[src/rtl/dispensador_billetes.sv]
// Cash-dispense sequencer: greedy banknote plan against on-board inventory, then one eject per cycle.
// Optional macro DISPENSADOR_TOTAL_EN adds the total_entregado running-sum output.
module dispensador_billetes #(
   parameter int unsigned INV_INICIAL = 100,
   parameter int unsigned ANCHO_INV   = 8,
   parameter int unsigned UMBRAL_BAJO = 10,
   parameter int unsigned MONTO_MAX   = 200000
) (
   input  logic        clk,
   input  logic        rst,
   input  logic        entregar_dinero,
   input  logic [31:0] monto,
   input  logic        recargar,
   output logic        billete_stb,
   output logic [2:0]  denominacion,
   output logic        ocupado,
   output logic        listo,
   output logic        error_dispensar,
   output logic [4:0]  inventario_bajo
`ifdef DISPENSADOR_TOTAL_EN
   ,
   output logic [31:0] total_entregado
`endif
);

   localparam int unsigned NumDen = 5;
   localparam logic [ANCHO_INV-1:0] InvIni = ANCHO_INV'(INV_INICIAL);
   localparam logic [ANCHO_INV-1:0] Uno    = {{(ANCHO_INV-1){1'b0}}, 1'b1};

   typedef enum logic [2:0] {
      StIdle,
      StPlanificar,
      StEntregar,
      StFin,
      StError
   } estado_e;

   function automatic logic [31:0] val_de(input logic [2:0] k);
      logic [31:0] v;
      case (k)
         3'd0:    v = 32'd20000;
         3'd1:    v = 32'd10000;
         3'd2:    v = 32'd5000;
         3'd3:    v = 32'd2000;
         default: v = 32'd1000;
      endcase
      return v;
   endfunction

   estado_e              estado_q;
   logic [31:0]          resto_q;
   logic [2:0]           k_q;
   logic [ANCHO_INV-1:0] inv_q  [NumDen];
   logic [ANCHO_INV-1:0] tmp_q  [NumDen];
   logic [ANCHO_INV-1:0] plan_q [NumDen];

   logic                 billete_stb_q;
   logic [2:0]           denominacion_q;
   logic                 ocupado_q;
   logic                 listo_q;
   logic                 error_q;
   logic [4:0]           bajo_q;
`ifdef DISPENSADOR_TOTAL_EN
   logic [31:0]          total_q;
`endif

   logic [2:0]           sel;
   logic                 hay_plan;
   logic                 otros;
   logic                 ultimo;
   logic [31:0]          val_k;

   // Lowest pending denomination index, i.e. largest bill first.
   always_comb begin
      sel      = 3'd0;
      hay_plan = 1'b0;
      for (int i = NumDen - 1; i >= 0; i--) begin
         if (plan_q[i] != '0) begin
            sel      = 3'(i);
            hay_plan = 1'b1;
         end
      end
   end

   always_comb begin
      otros = 1'b0;
      for (int i = 0; i < NumDen; i++) begin
         if ((3'(i) != sel) && (plan_q[i] != '0)) otros = 1'b1;
      end
   end

   assign ultimo = (plan_q[sel] == Uno) && !otros;
   assign val_k  = val_de(k_q);

   always_ff @(posedge clk) begin
      if (rst) begin
         estado_q       <= StIdle;
         resto_q        <= '0;
         k_q            <= '0;
         billete_stb_q  <= 1'b0;
         denominacion_q <= '0;
         ocupado_q      <= 1'b0;
         listo_q        <= 1'b0;
         error_q        <= 1'b0;
         bajo_q         <= '0;
`ifdef DISPENSADOR_TOTAL_EN
         total_q        <= '0;
`endif
         for (int i = 0; i < NumDen; i++) begin
            inv_q[i]  <= InvIni;
            tmp_q[i]  <= '0;
            plan_q[i] <= '0;
         end
      end else begin
         billete_stb_q  <= 1'b0;
         denominacion_q <= '0;
         listo_q        <= 1'b0;
         error_q        <= 1'b0;
         for (int i = 0; i < NumDen; i++) begin
            bajo_q[i] <= (32'(inv_q[i]) < UMBRAL_BAJO);
         end

         case (estado_q)
            StIdle: begin
               if (entregar_dinero) begin
                  ocupado_q <= 1'b1;
                  if (monto > MONTO_MAX) begin
                     estado_q <= StError;
                  end else begin
                     resto_q  <= monto;
                     k_q      <= '0;
                     estado_q <= StPlanificar;
                     for (int i = 0; i < NumDen; i++) begin
                        plan_q[i] <= '0;
                        tmp_q[i]  <= inv_q[i];
                     end
                  end
               end else if (recargar) begin
                  for (int i = 0; i < NumDen; i++) inv_q[i] <= InvIni;
               end
            end

            // Plan against a scratch copy so a rejected amount never touches inventory.
            StPlanificar: begin
               if (k_q == 3'd5) begin
                  if (resto_q != '0)  estado_q <= StError;
                  else if (hay_plan)  estado_q <= StEntregar;
                  else                estado_q <= StFin;
               end else if ((resto_q >= val_k) && (tmp_q[k_q] != '0)) begin
                  resto_q       <= resto_q - val_k;
                  tmp_q[k_q]    <= tmp_q[k_q] - Uno;
                  plan_q[k_q]   <= plan_q[k_q] + Uno;
               end else begin
                  k_q <= k_q + 3'd1;
               end
            end

            StEntregar: begin
               billete_stb_q  <= 1'b1;
               denominacion_q <= sel;
               plan_q[sel]    <= plan_q[sel] - Uno;
               inv_q[sel]     <= inv_q[sel] - Uno;
`ifdef DISPENSADOR_TOTAL_EN
               total_q        <= total_q + val_de(sel);
`endif
               if (ultimo) estado_q <= StFin;
            end

            StFin: begin
               listo_q   <= 1'b1;
               ocupado_q <= 1'b0;
               estado_q  <= StIdle;
            end

            StError: begin
               error_q   <= 1'b1;
               ocupado_q <= 1'b0;
               estado_q  <= StIdle;
            end

            default: begin
               ocupado_q <= 1'b0;
               estado_q  <= StIdle;
            end
         endcase
      end
   end

   assign billete_stb     = billete_stb_q;
   assign denominacion    = denominacion_q;
   assign ocupado         = ocupado_q;
   assign listo           = listo_q;
   assign error_dispensar = error_q;
   assign inventario_bajo = bajo_q;
`ifdef DISPENSADOR_TOTAL_EN
   assign total_entregado = total_q;
`endif

endmodule

[config.mk]
export PLATFORM = ihp-sg13g2
export DESIGN_NAME = dispensador_billetes
export DESIGN_NICKNAME = d
export VERILOG_FILES = /design/src/rtl/dispensador_billetes.sv
export SDC_FILE = /design/constraint.sdc
export NUM_CORES = 1
export LEC_CHECK = 0
export BUFFER_PORTS_ARGS = -buffer_cell sg13g2_buf_2
export CORE_ASPECT_RATIO = 0.9
export CORE_MARGIN = 22
export CORE_UTILIZATION = 56
export DETAILED_ROUTE_END_ITERATION = 8
export HOLD_SLACK_MARGIN = 0.06
export PLACE_DENSITY = 0.81
export SYNTH_ARGS = -nofsm -noshare
export SYNTH_HDL_FRONTEND = slang
export SYNTH_SLANG_ARGS = --single-unit
export TNS_END_PERCENT = 5
[constraint.sdc]
create_clock -name clk -period 1.8 [get_ports clk]
set_clock_uncertainty 0.05 [all_clocks]
set_input_delay 0.27 -clock clk [delete_from_list [all_inputs] [get_ports clk]]
set_output_delay 0.27 -clock clk [all_outputs]
set_load 0.05 [all_outputs]
Yosys cells after proc, flatten, opt, wreduce, memory -nomap -nowiden. Memories as Yosys holds them, arrays and structs flattened. A register that Yosys moved wholly into a read port is not among the register bits. Index checks and enable logic that the tools add are counted.

Flip-flop bits (word level): 50. Memory bits (writable): 120. Bits of input ports: 36. Output and inout port bits: 12. Logic and storage cells: 179. Memories: 3.

Add/sub/neg operators: 6. $lt $le $gt $ge: 7. Eq/ne operators: 20. Muxes and demuxes: 88. Bitwise gates (word level): 17. Reduce and logical (&&, ||, !) cells: 29.

Memory list: inv_q (depth 5, width 8, rd ports 6, clocked after memory_dff 0, wr ports 5, RTL line 53) `logic [ANCHO_INV-1:0] inv_q [NumDen];`; plan_q (depth 5, width 8, rd ports 7, clocked after memory_dff 1, wr ports 5, RTL line 55) `logic [ANCHO_INV-1:0] plan_q [NumDen];`; tmp_q (depth 5, width 8, rd ports 1, clocked after memory_dff 1, wr ports 5, RTL line 54) `logic [ANCHO_INV-1:0] tmp_q [NumDen];`.

Operator list (count): $mux 8 (19); $mux 32 (4); $mux 3 (22); $pmux 32 s2 (1); $pmux 15 s4 (1); $reduce_bool 8->1 (6); $lt 8x4->1 const B (5); $mux 1 (38); $ge 32x32->1 (1); $gt 32x18->1 const B (1); $reduce_bool 32->1 (1); $reduce_or 8->1 (4); $sub 32x32->32 (1); $sub 8x1->8 const B (3); $or 1x1->1 (15); $ne 2x2->1 const B (7); $eq 3x2->1 const B (4); $reduce_and 5->1 (2); $pmux 3 s3 (1); $add 8x1->8 const B (1); $eq 8x1->1 const B (1); $logic_and 1x1->1 (7); $eq 3x1->1 const B (2); $eq 3x3->1 const B (2); 14 further kinds (18).

Depth between registers and ports, before layout. Gate-level depths: netlist of the first run. An unclocked memory read counts as a cell.

Word-level depth: 18. Gate-level depth with buffers: 16. Gate-level depth less buffers: 10.

Worst setup path after synthesis of the first run. Ideal clock, no wire load.

Path kind: register -> register. Start point: register with a tool-made name. End point: register resto_q[9]. Setup time: 0.119 ns. Arrival: 1.818 ns. Data required time: 1.631 ns. Slack: -0.188 ns. Cell stages (with the launch flop): 14. Buffers on the path: 4. Period minus slack after synthesis: 1.988 ns. Cell sequence: dfrbpq_1 buf_8 buf_16 mux2_1 mux4_1 nor4_2 nand3b_1 nand2b_1 and3_2 buf_8 o21ai_1 buf_8 nor3_1 or2_1.

RTL lines: end signal: assignment (RTL line 130) `resto_q <= monto;`; end signal: assignment (RTL line 150) `resto_q <= resto_q - val_k;`; end: declaration (RTL line 51) `logic [31:0] resto_q;`.

==> results.txt, run 1 <==
The run finished, with violations left. The checks that failed: negative setup slack. The area of the mapped netlist is between 20000 and 25000 um2.

TritonCTS built the clock tree. The fraction of Metal3 tracks used by global routing is 0.2147. In the global route stage, Metal4 resource usage came out at 0.008624. The data required time of the critical path is approximately 1.9 ns. The repair_antennas step left the layout with diodes totalling 0. The worst setup path is captured at a flop. The global-route congestion overflow total came out at 0. STA classifies the critical path startpoint as a flop. The width of the die is about 260 um. The number of instances in the synthesized netlist came out at 1526. The path class of the tightest hold or removal check is input pin to flop.

Of the cells placed in the final design, the portion with a size suffix greater than 1 is 0.1281. The top-level port count came out at between 40 and 50. The number of rows created at floorplan is between 50 and 60.

Once detail routing completed, the nets flagged for antenna violations numbered 0. The worst hold path depth came out at 3. The number of cells traversed by the worst register-to-register path is 12. The fraction of synthesized area in multiplexers came out at 0.1145. The worst relative slew slack is 0.8120. The warning count from the yosys run came out at 5. In the synthesized netlist the dominant register cell turns out to be sg13g2_dfrbpq_1. Among all stages on the critical path, the largest delay is contributed by sg13g2_dfrbpq_2. After synthesis, the largest family of logic cells by area is simple AND/OR/NAND/NOR gates. The number of synthesized register bits came out at around 200. The floorplan step defined a core boundary enclosing around 42000 um2. The worst setup margin is -0.3736 ns.

The worst-case vdd ir drop is around 11 mV. The floorplan step defined a die boundary enclosing between 60000 and 70000 um2. The classification of the worst setup path is flop to flop. The number of max-cap violations came out at 0. Of the total synthesized cell area, the portion taken by AND, OR, NAND and NOR gates is 0.2176. The via count of the first global-routing pass is between 10000 and 15000. Ranked by total cell area, the synthesized netlist is headed by sg13g2_dfrbpq_1, sg13g2_mux2_1, sg13g2_o21ai_1. Of the post-synthesis cell area, the dominant cell type holds 0.4180. The total leakage power is about 950 nW. The initial antenna violation count is 0. The number of vias in the routed layout came out at about 14000. The leading area contributor after synthesis is sg13g2_dfrbpq_1.

The effective utilization at floorplan is 0.5719. For this block, the initial DRC count from the detailed router was around 1100. Entering global routing, the biggest net connects 9 pins. The largest driver fanout on the critical path came out at 6. The delay of the slowest critical-path stage is between 0.2 and 0.25 ns.

The number of buffers inserted during clock tree synthesis came out at 31. The clock reaches the later pin of the worst-skew pair after around 0.31 ns. The via density per instance is 6.311.

The netlist uses 40 different library cells. The synthesized-area fraction occupied by xor and xnor cells came out at 0.01873. The highest clock rate came out at approximately 460 MHz. CTS saw between 200 and 250 sinks. Of the available clock period, the critical path in the final layout requires 1.208. Counting stages on the worst path, the most repeated cell is sg13g2_buf_2. The sum of routed wire length over all layers is between 60 and 70 mm. Setup violations remaining at the end of the flow were counted as about 180.

The share of the Yosys chip area taken by registers is 0.4180. The completed layout was analyzed and its total power is approximately 10 mW. The final critical delay including setup and external delays is ~2.2 ns. The actual slew at the worst max-slew pin is about 0.47 ns. The mean instance size in the synthesized netlist is around 16 um2. The layout-stage area growth over the synthesis result came out at 27.50%.

The HPWL reported at the end of detailed placement came out at about 48 mm. The cell at the root of the clock tree is sg13g2_buf_8. The global placer's final weighted congestion came out at between 0.5 and 0.6. The signal on the critical path passes through buf_2, mux2_1, mux4_1, nor4_2, nand3b_1, nand2b_2, nand3_1, buf_2, buf_2, nand2_1, a221oi_1, buf_2.

Measured on the finished design, the core utilization comes to 0.7291. In the global route stage, Metal2 resource usage came out at 0.2851. Data arrives at the worst endpoint at around 2.3 ns.

The maximum level of the CTS H-tree is 2. The aggregate negative setup slack came out at -50.15 ns. The number of max-slew violations in the final report is 0.

The total power per unit cell area is between 300 and 400 nW/um2. The pre-antenna-repair detailed-routing pass consisted of 5 iterations. The clock-pin transition on the worst setup and hold timing paths is 0.03 ns. The global-route total usage across every layer is 0.1256.

Across the placement rows, the number of tap cells is 0. The clock passes through at most 3 buffers. In this run the vertical extent of the chip is approximately 240 um. The number of hold buffers added after CTS was 0. The wire length of the first global-routing pass came out at 93.17 mm. Setup repair after global routing could not meet its margin everywhere. The routed wirelength normalized by instance count is roughly 29 um. The number of max-fanout violations in the final report came out at 0. The number of hold-slack violations in the final timing report is 0. The final net count is around 2200. The compound-cell area share of the yosys netlist is 0.1577.

The layer flagged by global routing as most heavily used is Metal2. The count of buffers inserted at the top-level ports is 47. The final routed DRC violation total is 0.
==> sequential cells by signal, summed over array words and instances (netlist names), 3 cells and up, named ones only <==
signal,count
denominacion,3
estado_q,3
inv_q,40
inventario_bajo,5
k_q,3
plan_q,56
resto_q,32
tmp_q,56
==> worst paths after layout <==
path                       startpoint                       end  slack (ns)
max                              flop       k_q[0]$_SDFFE_PP0P_       -0.37
min                         monto[13]  resto_q[13]$_SDFFE_PP0P_        0.17
max reg2reg                      flop       k_q[0]$_SDFFE_PP0P_       -0.37
min reg2reg  resto_q[31]$_SDFFE_PP0P_  resto_q[31]$_SDFFE_PP0P_        0.24
==> logic make-up (layout without fill, tap and decap cells) <==
family,Yosys count,in the layout
buf+inv,201,618
xor+xnor,31,31
other cells,1,205
compound gates,377,377
flops,205,205
simple gates,577,577
mux,134,134
==> what timing repair did <==
item / CTS / global route
setup buffers: 4 / 9
pin swaps: 8 / 21
gates resized for setup: 23 / 36
endpoints found under the hold margin: 0 / 0
setup endpoints to repair: 186 / 188
==> placed cells by master (no fill, tap or decap), types with 8 or more instances in the layout <==
cell type / count
sg13g2_nor4_1: 24
sg13g2_nor3_1: 65
sg13g2_buf_8: 41
sg13g2_nand2b_1: 22
sg13g2_o21ai_1: 161
sg13g2_a21o_1: 52
sg13g2_nor4_2: 14
sg13g2_mux4_1: 16
sg13g2_inv_1: 63
sg13g2_or2_1: 8
sg13g2_nor2b_1: 18
sg13g2_buf_2: 111
sg13g2_buf_16: 34
sg13g2_a221oi_1: 17
sg13g2_tiehi: 205
sg13g2_nand2_2: 9
sg13g2_nand3_1: 87
sg13g2_nand2_1: 114
sg13g2_a21oi_2: 12
sg13g2_xor2_1: 12
sg13g2_buf_1: 338
sg13g2_mux2_1: 118
sg13g2_a22oi_1: 37
sg13g2_nand4_1: 18
sg13g2_buf_4: 29
sg13g2_and3_1: 9
sg13g2_dfrbpq_1: 202
sg13g2_xnor2_1: 19
sg13g2_a21oi_1: 98
sg13g2_and2_1: 83
sg13g2_nor2_1: 78
==> synthesized netlist by cell type, types with 12 or more instances <==
library cell and number:
sg13g2_nand4_1 18, sg13g2_buf_4 14, sg13g2_and2_1 84, sg13g2_nor2_1 83, sg13g2_a21o_1 52, sg13g2_nand3_1 87, sg13g2_buf_2 34, sg13g2_nor3_1 66
sg13g2_a22oi_1 37, sg13g2_nor2b_1 19, sg13g2_inv_1 64, sg13g2_nor4_1 27, sg13g2_buf_1 74, sg13g2_a221oi_1 17, sg13g2_mux2_1 118, sg13g2_dfrbpq_1 205
sg13g2_buf_8 13, sg13g2_nand2b_1 23, sg13g2_mux4_1 16, sg13g2_a21oi_1 106, sg13g2_nand2_1 118, sg13g2_xnor2_1 19, sg13g2_xor2_1 12, sg13g2_o21ai_1 161
==> critical path, delay by kind of cell, from the launching register on <==
kind                   cells  cell delay [ns]
AOI/OAI and AO/OA          1             0.20
buffers and inverters      4             0.49
DFF                        1             0.23
muxes                      2             0.41
and+or+nand+nor            5             0.68
==> per-stage QoR <==
step                      instance area (um2)  setup slack (ns)  hold WS (ns)  cells
after floorplan                         25520           -0.1590        0.2088   1730
after global placement                  28860           -0.2722        0.2204   2100
after detailed placement                28860           -0.3678        0.2299   2100
after CTS                               30390           -0.3135        0.1563   2138
after global routing                    30630           -0.4471        0.1621   2147
final                                   30630           -0.3736        0.1735   2147
==> area by class of cell <==
cell class / count / area, um2
Clock buffer: 34 / 1412
Fill cell: 1780 / 11380
Inverter: 65 / 357.4
Multi-Input combinational cell: 1119 / 12350
Sequential cell: 205 / 10050
Tie cell: 205 / 1488
Timing Repair Buffer: 519 / 4979
==> layer usage <==
metal | share of wire | routed length [um]
Metal5 | 0.0068 | 417
Metal2 | 0.45 | 27630
Metal4 | 0.073 | 4495
Metal3 | 0.47 | 28940
==> power by group <==
part | switching (mW) | internal, mW | total [mW]
Combinational | 0.139 | 0.0598 | 0.199
Clock | 1.38 | 2.49 | 3.87
Sequential | 0.00202 | 6.13 | 6.13
Power figures use the tool's default switching activity.
==> run 2: changes to the inputs <==
--- a/config.mk
+++ b/config.mk
@@ -6,7 +6,7 @@
 export NUM_CORES = 1
 export LEC_CHECK = 0
 export BUFFER_PORTS_ARGS = -buffer_cell sg13g2_buf_2
-export CORE_ASPECT_RATIO = 0.9
+export CORE_ASPECT_RATIO = 1.4
 export CORE_MARGIN = 22
 export CORE_UTILIZATION = 56
 export DETAILED_ROUTE_END_ITERATION = 8
==> run 2 against run 1 <==
The flow still finishes with violations (negative setup slack). Cell count rose by 0.23%. Worst hold slack got worse by 0.021 ns. Register-to-register slack improved by 0.06 ns. Sequential share of layout area rose by 0.056 points. Power fell by 0.33%. Clock-buffer cell count did not move. Clock power fell by 1%. Die area rose by 0.37%. Setup slack improved by 0.063 ns. Non-clock buffer count rose by 5. Critical path type unchanged.
==> results.txt, run 2 (synthesis results as in run 1) <==
The count of buffers inserted at the top-level ports came out at 47. Measured against its own limit, the worst slew margin works out to 0.8598. The width of the die is ~220 um. The number of max-fanout violations in the final report came to 0. The critical path capture point type is a flop. For this run, the detailed router's first-pass iteration total came to 5.

In the routed design, unresolved DRC markers number 0. The total leakage power came out at roughly 950 nW. The die covers around 63000 um2. The data arrival time of the critical path came out at about 2.2 ns. The routed wirelength normalized by instance count is approximately 28 um. The number of max-slew violations in the final report is 0. In the detailed route, the total length drawn on Metal4 is between 10 and 15 mm.

The maximum number of pins on one net before global-route repair came out at 9. The number of cells traversed by the worst register-to-register path came out at 13. The clock-pin transition on the worst setup and hold timing paths came out at roughly 0.03 ns. The data required time of the critical path is 1.93 ns. The sequential fraction of design power came out at 0.603. The deepest clock path buffer count came out at 3. The largest registers in the layout are plan_q (56), tmp_q (56), inv_q (40).

The minimum setup slack among reg-to-reg paths came out at -0.31 ns. The startpoint of the worst hold path is monto[13]. The worst hold path depth came out at 3. The total number of tap cells is 0. Based on the critical path, the design can be clocked at up to around 470 MHz. From synthesis to final layout, the design area changed by 27.28%. The share of total power in the clock network came out at 0.377. At the pin with the least slew margin, the transition time is 0.3516 ns.

The via count of the first global-routing pass came out at around 13000. For this design, the sink count on the clock tree is ~210. The run finished, with violations left. The global-route total usage across every layer is 0.1246.

The initial antenna violation count is 0. Setup repair after global routing could not meet its margin everywhere. The total power per unit cell area is between 300 and 400 nW/um2. The initial utilization of the core area, before any placement, comes to 0.5684. The area inside the core boundary is between 40000 and 50000 um2. Routability-driven placement finished with a final weighted congestion of between 0.5 and 0.6. Before CTS, the worst setup slack after placement is -0.3354 ns.

The worst-case vdd ir drop came out at between 9 and 10 mV. The HPWL reported at the end of detailed placement is ~48 mm. The checks that failed: negative setup slack. The path class of the lowest-slack min-delay path is input pin to flop. The number of antenna diodes in the final layout is 0. After layout, the minimum clock period comes to roughly 2.1 ns.

The number of vias in the routed layout came out at 14075. The number of buffers inserted during clock tree synthesis came out at 31. The final net count came out at 2187.

The worst setup path is launched from a flop. The worst hold path terminates at resto_q[13]$_SDFFE_PP0P_. The number of max-cap violations is 0. For this run the aggregate overflow at the end of global routing stands at 0. The via density per instance came out at around 6.5. The fraction of layout instances using a drive strength above 1 came out at 0.1324. The total of endpoints with negative setup slack in the final report is approximately 180. 48 I/O pins were placed. The design internal power is around 8.7 mW. The die height came out at 289.1 um. The number of nets still failing antenna checks after routing is 0. The number of hold-slack violations in the final timing report came to 0.

For this block, wires on Metal2 add up to 29.93 mm. The most common cell after layout, fill and taps aside is sg13g2_buf_1. The top cell types in the final layout, fill and taps aside, are sg13g2_buf_1, sg13g2_tiehi, sg13g2_dfrbpq_1.

The maximum level of the CTS H-tree is 2. The classification of the worst setup path is flop to flop. The wire length of the first global-routing pass came out at between 90 and 100 mm. In this run the power spent charging and discharging nets is between 1 and 1.5 mW. The detailed router's first-iteration violation count came out at between 1000 and 1500. For this block, the routed nets add up to approximately 61 mm of wire.

The final hold slack is between 0.15 and 0.2 ns. The largest driver fanout on the critical path came out at 8. The worst register-to-register path ends at tmp_q[4][0]$_DFFE_PP_. The share of the core filled with cells came out at 0.7234. The net switching share of the total power is 0.1459.

The number of rows created at floorplan is 64. Setup slack on the critical path of the routed design comes to -0.3107 ns. The later pin in the worst-skew pair is clocked with a latency of 0.31 ns. The TritonCTS clock tree is done. The cell at the root of the clock tree is sg13g2_buf_8. The final worst-path cycle share came out at 1.173. The Metal3 wire length came out at roughly 21 mm. The portion of total power attributed to combinational logic is 0.020.
==> run 2: cell types whose count changed in the layout (fill, tap and decap cells not counted), sizes merged <==
cell,change
buf,+5
==> run 2: per-layer routing <==
metal / share of wire / global-route usage
Metal4: 0.17 / 0.03493
Metal3: 0.34 / 0.1476
Metal2: 0.49 / 0.3413
Metal5: 0.0024 / 0
==> run 2: power groups by stage <==
stage	Combinational, mW	Sequential [mW]	Clock, mW
after detailed placement	0.184	6.18	0
after CTS	0.185	6.13	3.85
after global placement	0.181	6.18	0
after floorplan	0.0986	6.19	0
final	0.200	6.13	3.83
after global routing	0.221	6.13	4.00
==> run 2: worst max-delay path: stages (launching register included) <==
cell and delay (ns):
sg13g2_dfrbpq_2 0.22, sg13g2_buf_8 0.11, sg13g2_mux2_1 0.17, sg13g2_mux4_1 0.22
sg13g2_nor4_2 0.21, sg13g2_nand3b_1 0.17, sg13g2_nand2b_2 0.16, sg13g2_nand3_1 0.07
sg13g2_buf_4 0.13, sg13g2_buf_1 0.08, sg13g2_o21ai_1 0.06, sg13g2_buf_4 0.11
sg13g2_o21ai_1 0.10, sg13g2_a21o_1 0.13
==> run 2: what timing repair did <==
| action | 4_1_cts | 5_1_grt |
|---|---|---|
| pin swaps | 40 | 26 |
| gates resized for setup | 44 | 21 |
| endpoints found under the setup margin | 183 | 184 |
| hold buffers | 0 | 0 |
| setup buffers | 6 | 7 |
==> run 2: how the worst max path moves through the flow <==
stage,start,cells past startpoint,end
finish,flop,13,tmp_q[4][0]$_DFFE_PP_
floorplan,flop,13,resto_q[9]$_SDFFE_PP0P_
global placement,flop,12,tmp_q[3][0]$_DFFE_PP_
detailed placement,flop,13,tmp_q[3][2]$_DFFE_PP_
global route,flop,12,tmp_q[3][2]$_DFFE_PP_
CTS,flop,12,tmp_q[3][2]$_DFFE_PP_
==> run 2: through the flow <==
step	total power, mW	TNS, ns	area [um2]	std cells
global placement	6.362	-30.41	28780	2106
finish	10.16	-38.81	30580	2152
global route	10.34	-53.89	30580	2152
CTS	10.16	-31.94	30400	2145
detailed placement	6.365	-41.34	28780	2106
floorplan	6.284	-13.19	25520	1730
==> run 2: layout make-up <==
| cell class | count | area [um2] |
|---|---|---|
| multi-input cells | 1119 | 12380 |
| fillers | 1867 | 11690 |
| inverters | 65 | 357.4 |
| flip-flops and latches | 205 | 10050 |
| clock buffers | 34 | 1412 |
| repair buffers | 524 | 4897 |
| tie cells | 205 | 1488 |
==> run 3: changes to the inputs <==
--- a/config.mk
+++ b/config.mk
@@ -8,10 +8,11 @@
 export BUFFER_PORTS_ARGS = -buffer_cell sg13g2_buf_2
 export CORE_ASPECT_RATIO = 1.4
 export CORE_MARGIN = 22
-export CORE_UTILIZATION = 56
+export CORE_UTILIZATION = 60
+export CTS_BUF_LIST = sg13g2_buf_8
 export DETAILED_ROUTE_END_ITERATION = 8
 export HOLD_SLACK_MARGIN = 0.06
-export PLACE_DENSITY = 0.81
+export PLACE_DENSITY = 0.82
 export SYNTH_ARGS = -nofsm -noshare
 export SYNTH_HDL_FRONTEND = slang
 export SYNTH_SLANG_ARGS = --single-unit
==> constraint.sdc (replaced) <==
create_clock -name clk -period 2.5 [get_ports clk]
set_clock_uncertainty 0.05 [all_clocks]
set_input_delay 0.375 -clock clk [delete_from_list [all_inputs] [get_ports clk]]
set_output_delay 0.375 -clock clk [all_outputs]
set_load 0.05 [all_outputs]
==> run 3 against run 2 <==
The run now ends clean. Cell area shrank 12%. Via count shrank 9.5%. Sequential share of layout area grew 4.7 points. Routed wire length shrank 8.4%. Setup slack gained 0.42 ns. Maximum frequency shrank 12%.
==> results.txt, run 3 (synthesis results as in run 1) <==
The total number of tap cells is 0. The worst setup path is launched from a flop. Leaving out fill and tap cells, the most frequent cell in the layout is sg13g2_tiehi. Routability-driven placement finished with a final weighted congestion of around 0.6. After clock tree synthesis, the clock-pin slew on the worst setup and hold paths is approximately 0.030 ns. The initial utilization of the core area, before any placement, comes to 0.6067. Setup repair after global routing could not meet its margin everywhere. After floorplanning, the core was sized to cover roughly 40000 um2. The total iterations of the first detailed-routing run came out at 5.

The maximum level of the CTS H-tree came out at 2. For this block, wires on Metal2 add up to about 29 mm. The total power per unit cell area came out at 237.8 nW/um2. From synthesis to final layout, the design area changed by 11.45%. The global-route total usage across every layer is 0.1229. The post-place instance area came out at approximately 26000 um2. The number of filler instances in the final layout is about 2000. The aggregate negative setup slack came out at 0 ns. The area of the die is between 50000 and 60000 um2. The number of nets still failing antenna checks after routing is 0. The die height is between 200 and 300 um. The number of buffers inserted during clock tree synthesis is 31. Clock tree synthesis selected as its root buffer the cell sg13g2_buf_8. The combined area of the multi-input logic cells is between 10000 and 15000 um2.

The via count of the first global-routing pass came out at ~12000. The path class of the tightest hold or removal check is flop to flop. The first routing iteration left 1303 violations. Setup violations remaining at the end of the flow were counted as 0. The final net count is between 1500 and 2000.

The worst relative slew slack came out at 0.8064. The highest clock rate is between 400 and 500 MHz. In this run the top signal layer used is Metal5. The register area is 10040 um2. Summing internal, switching and leakage power gives around 6.4 mW. TritonCTS built the clock tree. The count of buffers inserted at the top-level ports came out at between 40 and 50. Detailed routing inserted a total of ~13000 vias. The maximum number of pins on one net before global-route repair is 9. The clock latency on the worst-skew pair came out at roughly 0.28 ns. The HPWL reported at the end of detailed placement came out at 44.73 mm.

The total leakage power came out at between 900 and 1000 nW. The number of max-slew violations in the final report came out at 0. The sum of routed wire length over all layers is between 50 and 60 mm. The critical path is of the flop to flop type.

The sum of Metal4 wire segment lengths after detailed routing is 7.085 mm. In this run the worst path has a maximum fanout of 8. The final critical delay including setup and external delays is about 2.4 ns.

The data arrival time of the critical path is roughly 2.5 ns. The number of hold-slack violations in the final timing report came out at 0. After routing the design area is between 20000 and 30000 um2. The clock drives a little over 200 sinks.

In this run the count of I/O pins placed on the die edge is between 40 and 50. The actual slew at the worst max-slew pin is a little under 0.5 ns. The library cells used most frequently in the layout, excluding fill and tap cells, are sg13g2_tiehi, sg13g2_dfrbpq_1, sg13g2_o21ai_1. The Metal3 wire length is between 15 and 20 mm.

The run finished with clean final reports. In the final layout, the share of cells above drive strength 1 is 0.07918. After detailed routing, the number of remaining DRC violations is 0. The initial antenna violation count came to 0. The worst-case vdd ir drop is 6.103 mV. The final worst-path cycle share is 0.9547. The count of antenna diodes in the layout came out at 0. The routed wirelength normalized by instance count came out at around 30 um. At the worst endpoint, the required time is between 2 and 3 ns. Max-cap violations in this run came to 0.

The critical path capture point type is a flop. The floorplan step set the die width to roughly 210 um. The largest registers in the layout are plan_q (56), tmp_q (56), inv_q (40). The wire length of the first global-routing pass is approximately 84 mm.

The clock passes through at most 3 buffers. The number of max-fanout violations in the final report is 0. The via density per instance is 6.906. After global routing the overflow that remains totals 0.

The initialized floorplan defines just over 60 standard-cell rows.
run 3: changes by cell type in the layout (fill, tap and decap cells not counted), sizes merged:
cell	change
buf	-308
run 3: path summary, 6_finish.rpt:
check                                  start                        to  slack [ns]  cells after the start
setup / recovery  plan_q[3][1]$_SDFFCE_PN0P_     tmp_q[3][6]$_DFFE_PP_        0.11                     13
hold / removal      resto_q[31]$_SDFFE_PP0P_  resto_q[31]$_SDFFE_PP0P_        0.23                      1
setup reg to reg  plan_q[3][1]$_SDFFCE_PN0P_     tmp_q[3][6]$_DFFE_PP_        0.11                     13
hold reg to reg     resto_q[31]$_SDFFE_PP0P_  resto_q[31]$_SDFFE_PP0P_        0.23                      1
run 3: critical path: stages (launching register included):
cell	delay, ns
sg13g2_dfrbpq_1	0.22
sg13g2_nor4_2	0.27
sg13g2_nand2_2	0.17
sg13g2_buf_1	0.18
sg13g2_buf_1	0.12
sg13g2_nor2_1	0.11
sg13g2_nor3_2	0.08
sg13g2_buf_1	0.15
sg13g2_a22oi_1	0.32
sg13g2_nand2b_1	0.16
sg13g2_buf_1	0.14
sg13g2_nor2_1	0.10
sg13g2_and2_1	0.10
sg13g2_a21o_1	0.10
run 3: timing repair:
action	in CTS	in global routing
setup endpoints to repair	0	77
setup buffers	0	3
gates resized for setup	0	7
hold buffers	0	0
run 3: final cells by class:
cell class | count | share of cell area
multi-input combinational | 1119 | 0.4571
timing repair buffer | 216 | 0.06898
clock buffer | 34 | 0.02995
sequential | 205 | 0.3751
inverter | 65 | 0.01328
tie | 205 | 0.05557
run 3: power breakdown:
group / switching (mW) / internal (mW) / total, mW
clock network: 0.835 / 1.00 / 1.84
logic: 0.0928 / 0.0332 / 0.126
registers: 0.00182 / 4.40 / 4.40
total: 0.930 / 5.44 / 6.37
run 3: per-stage QoR:
step	cells	hold WS, ns	setup WS (ns)	util
global route	1844	0.2067	-0.005689	0.6762
finish	1844	0.2304	0.1131	0.6762
floorplan	1730	0.2088	0.5124	-
detailed placement	1807	0.2247	-0.01299	0.6543
CTS	1841	0.2114	0.03709	0.6746
global placement	1807	0.2211	0.05133	0.6543
run 3: metal layers:
layer	track usage	vias up
Metal5	0	-
Metal4	0.01828	29
Metal1	-	5989
Metal2	0.3568	5813
Metal3	0.1449	903
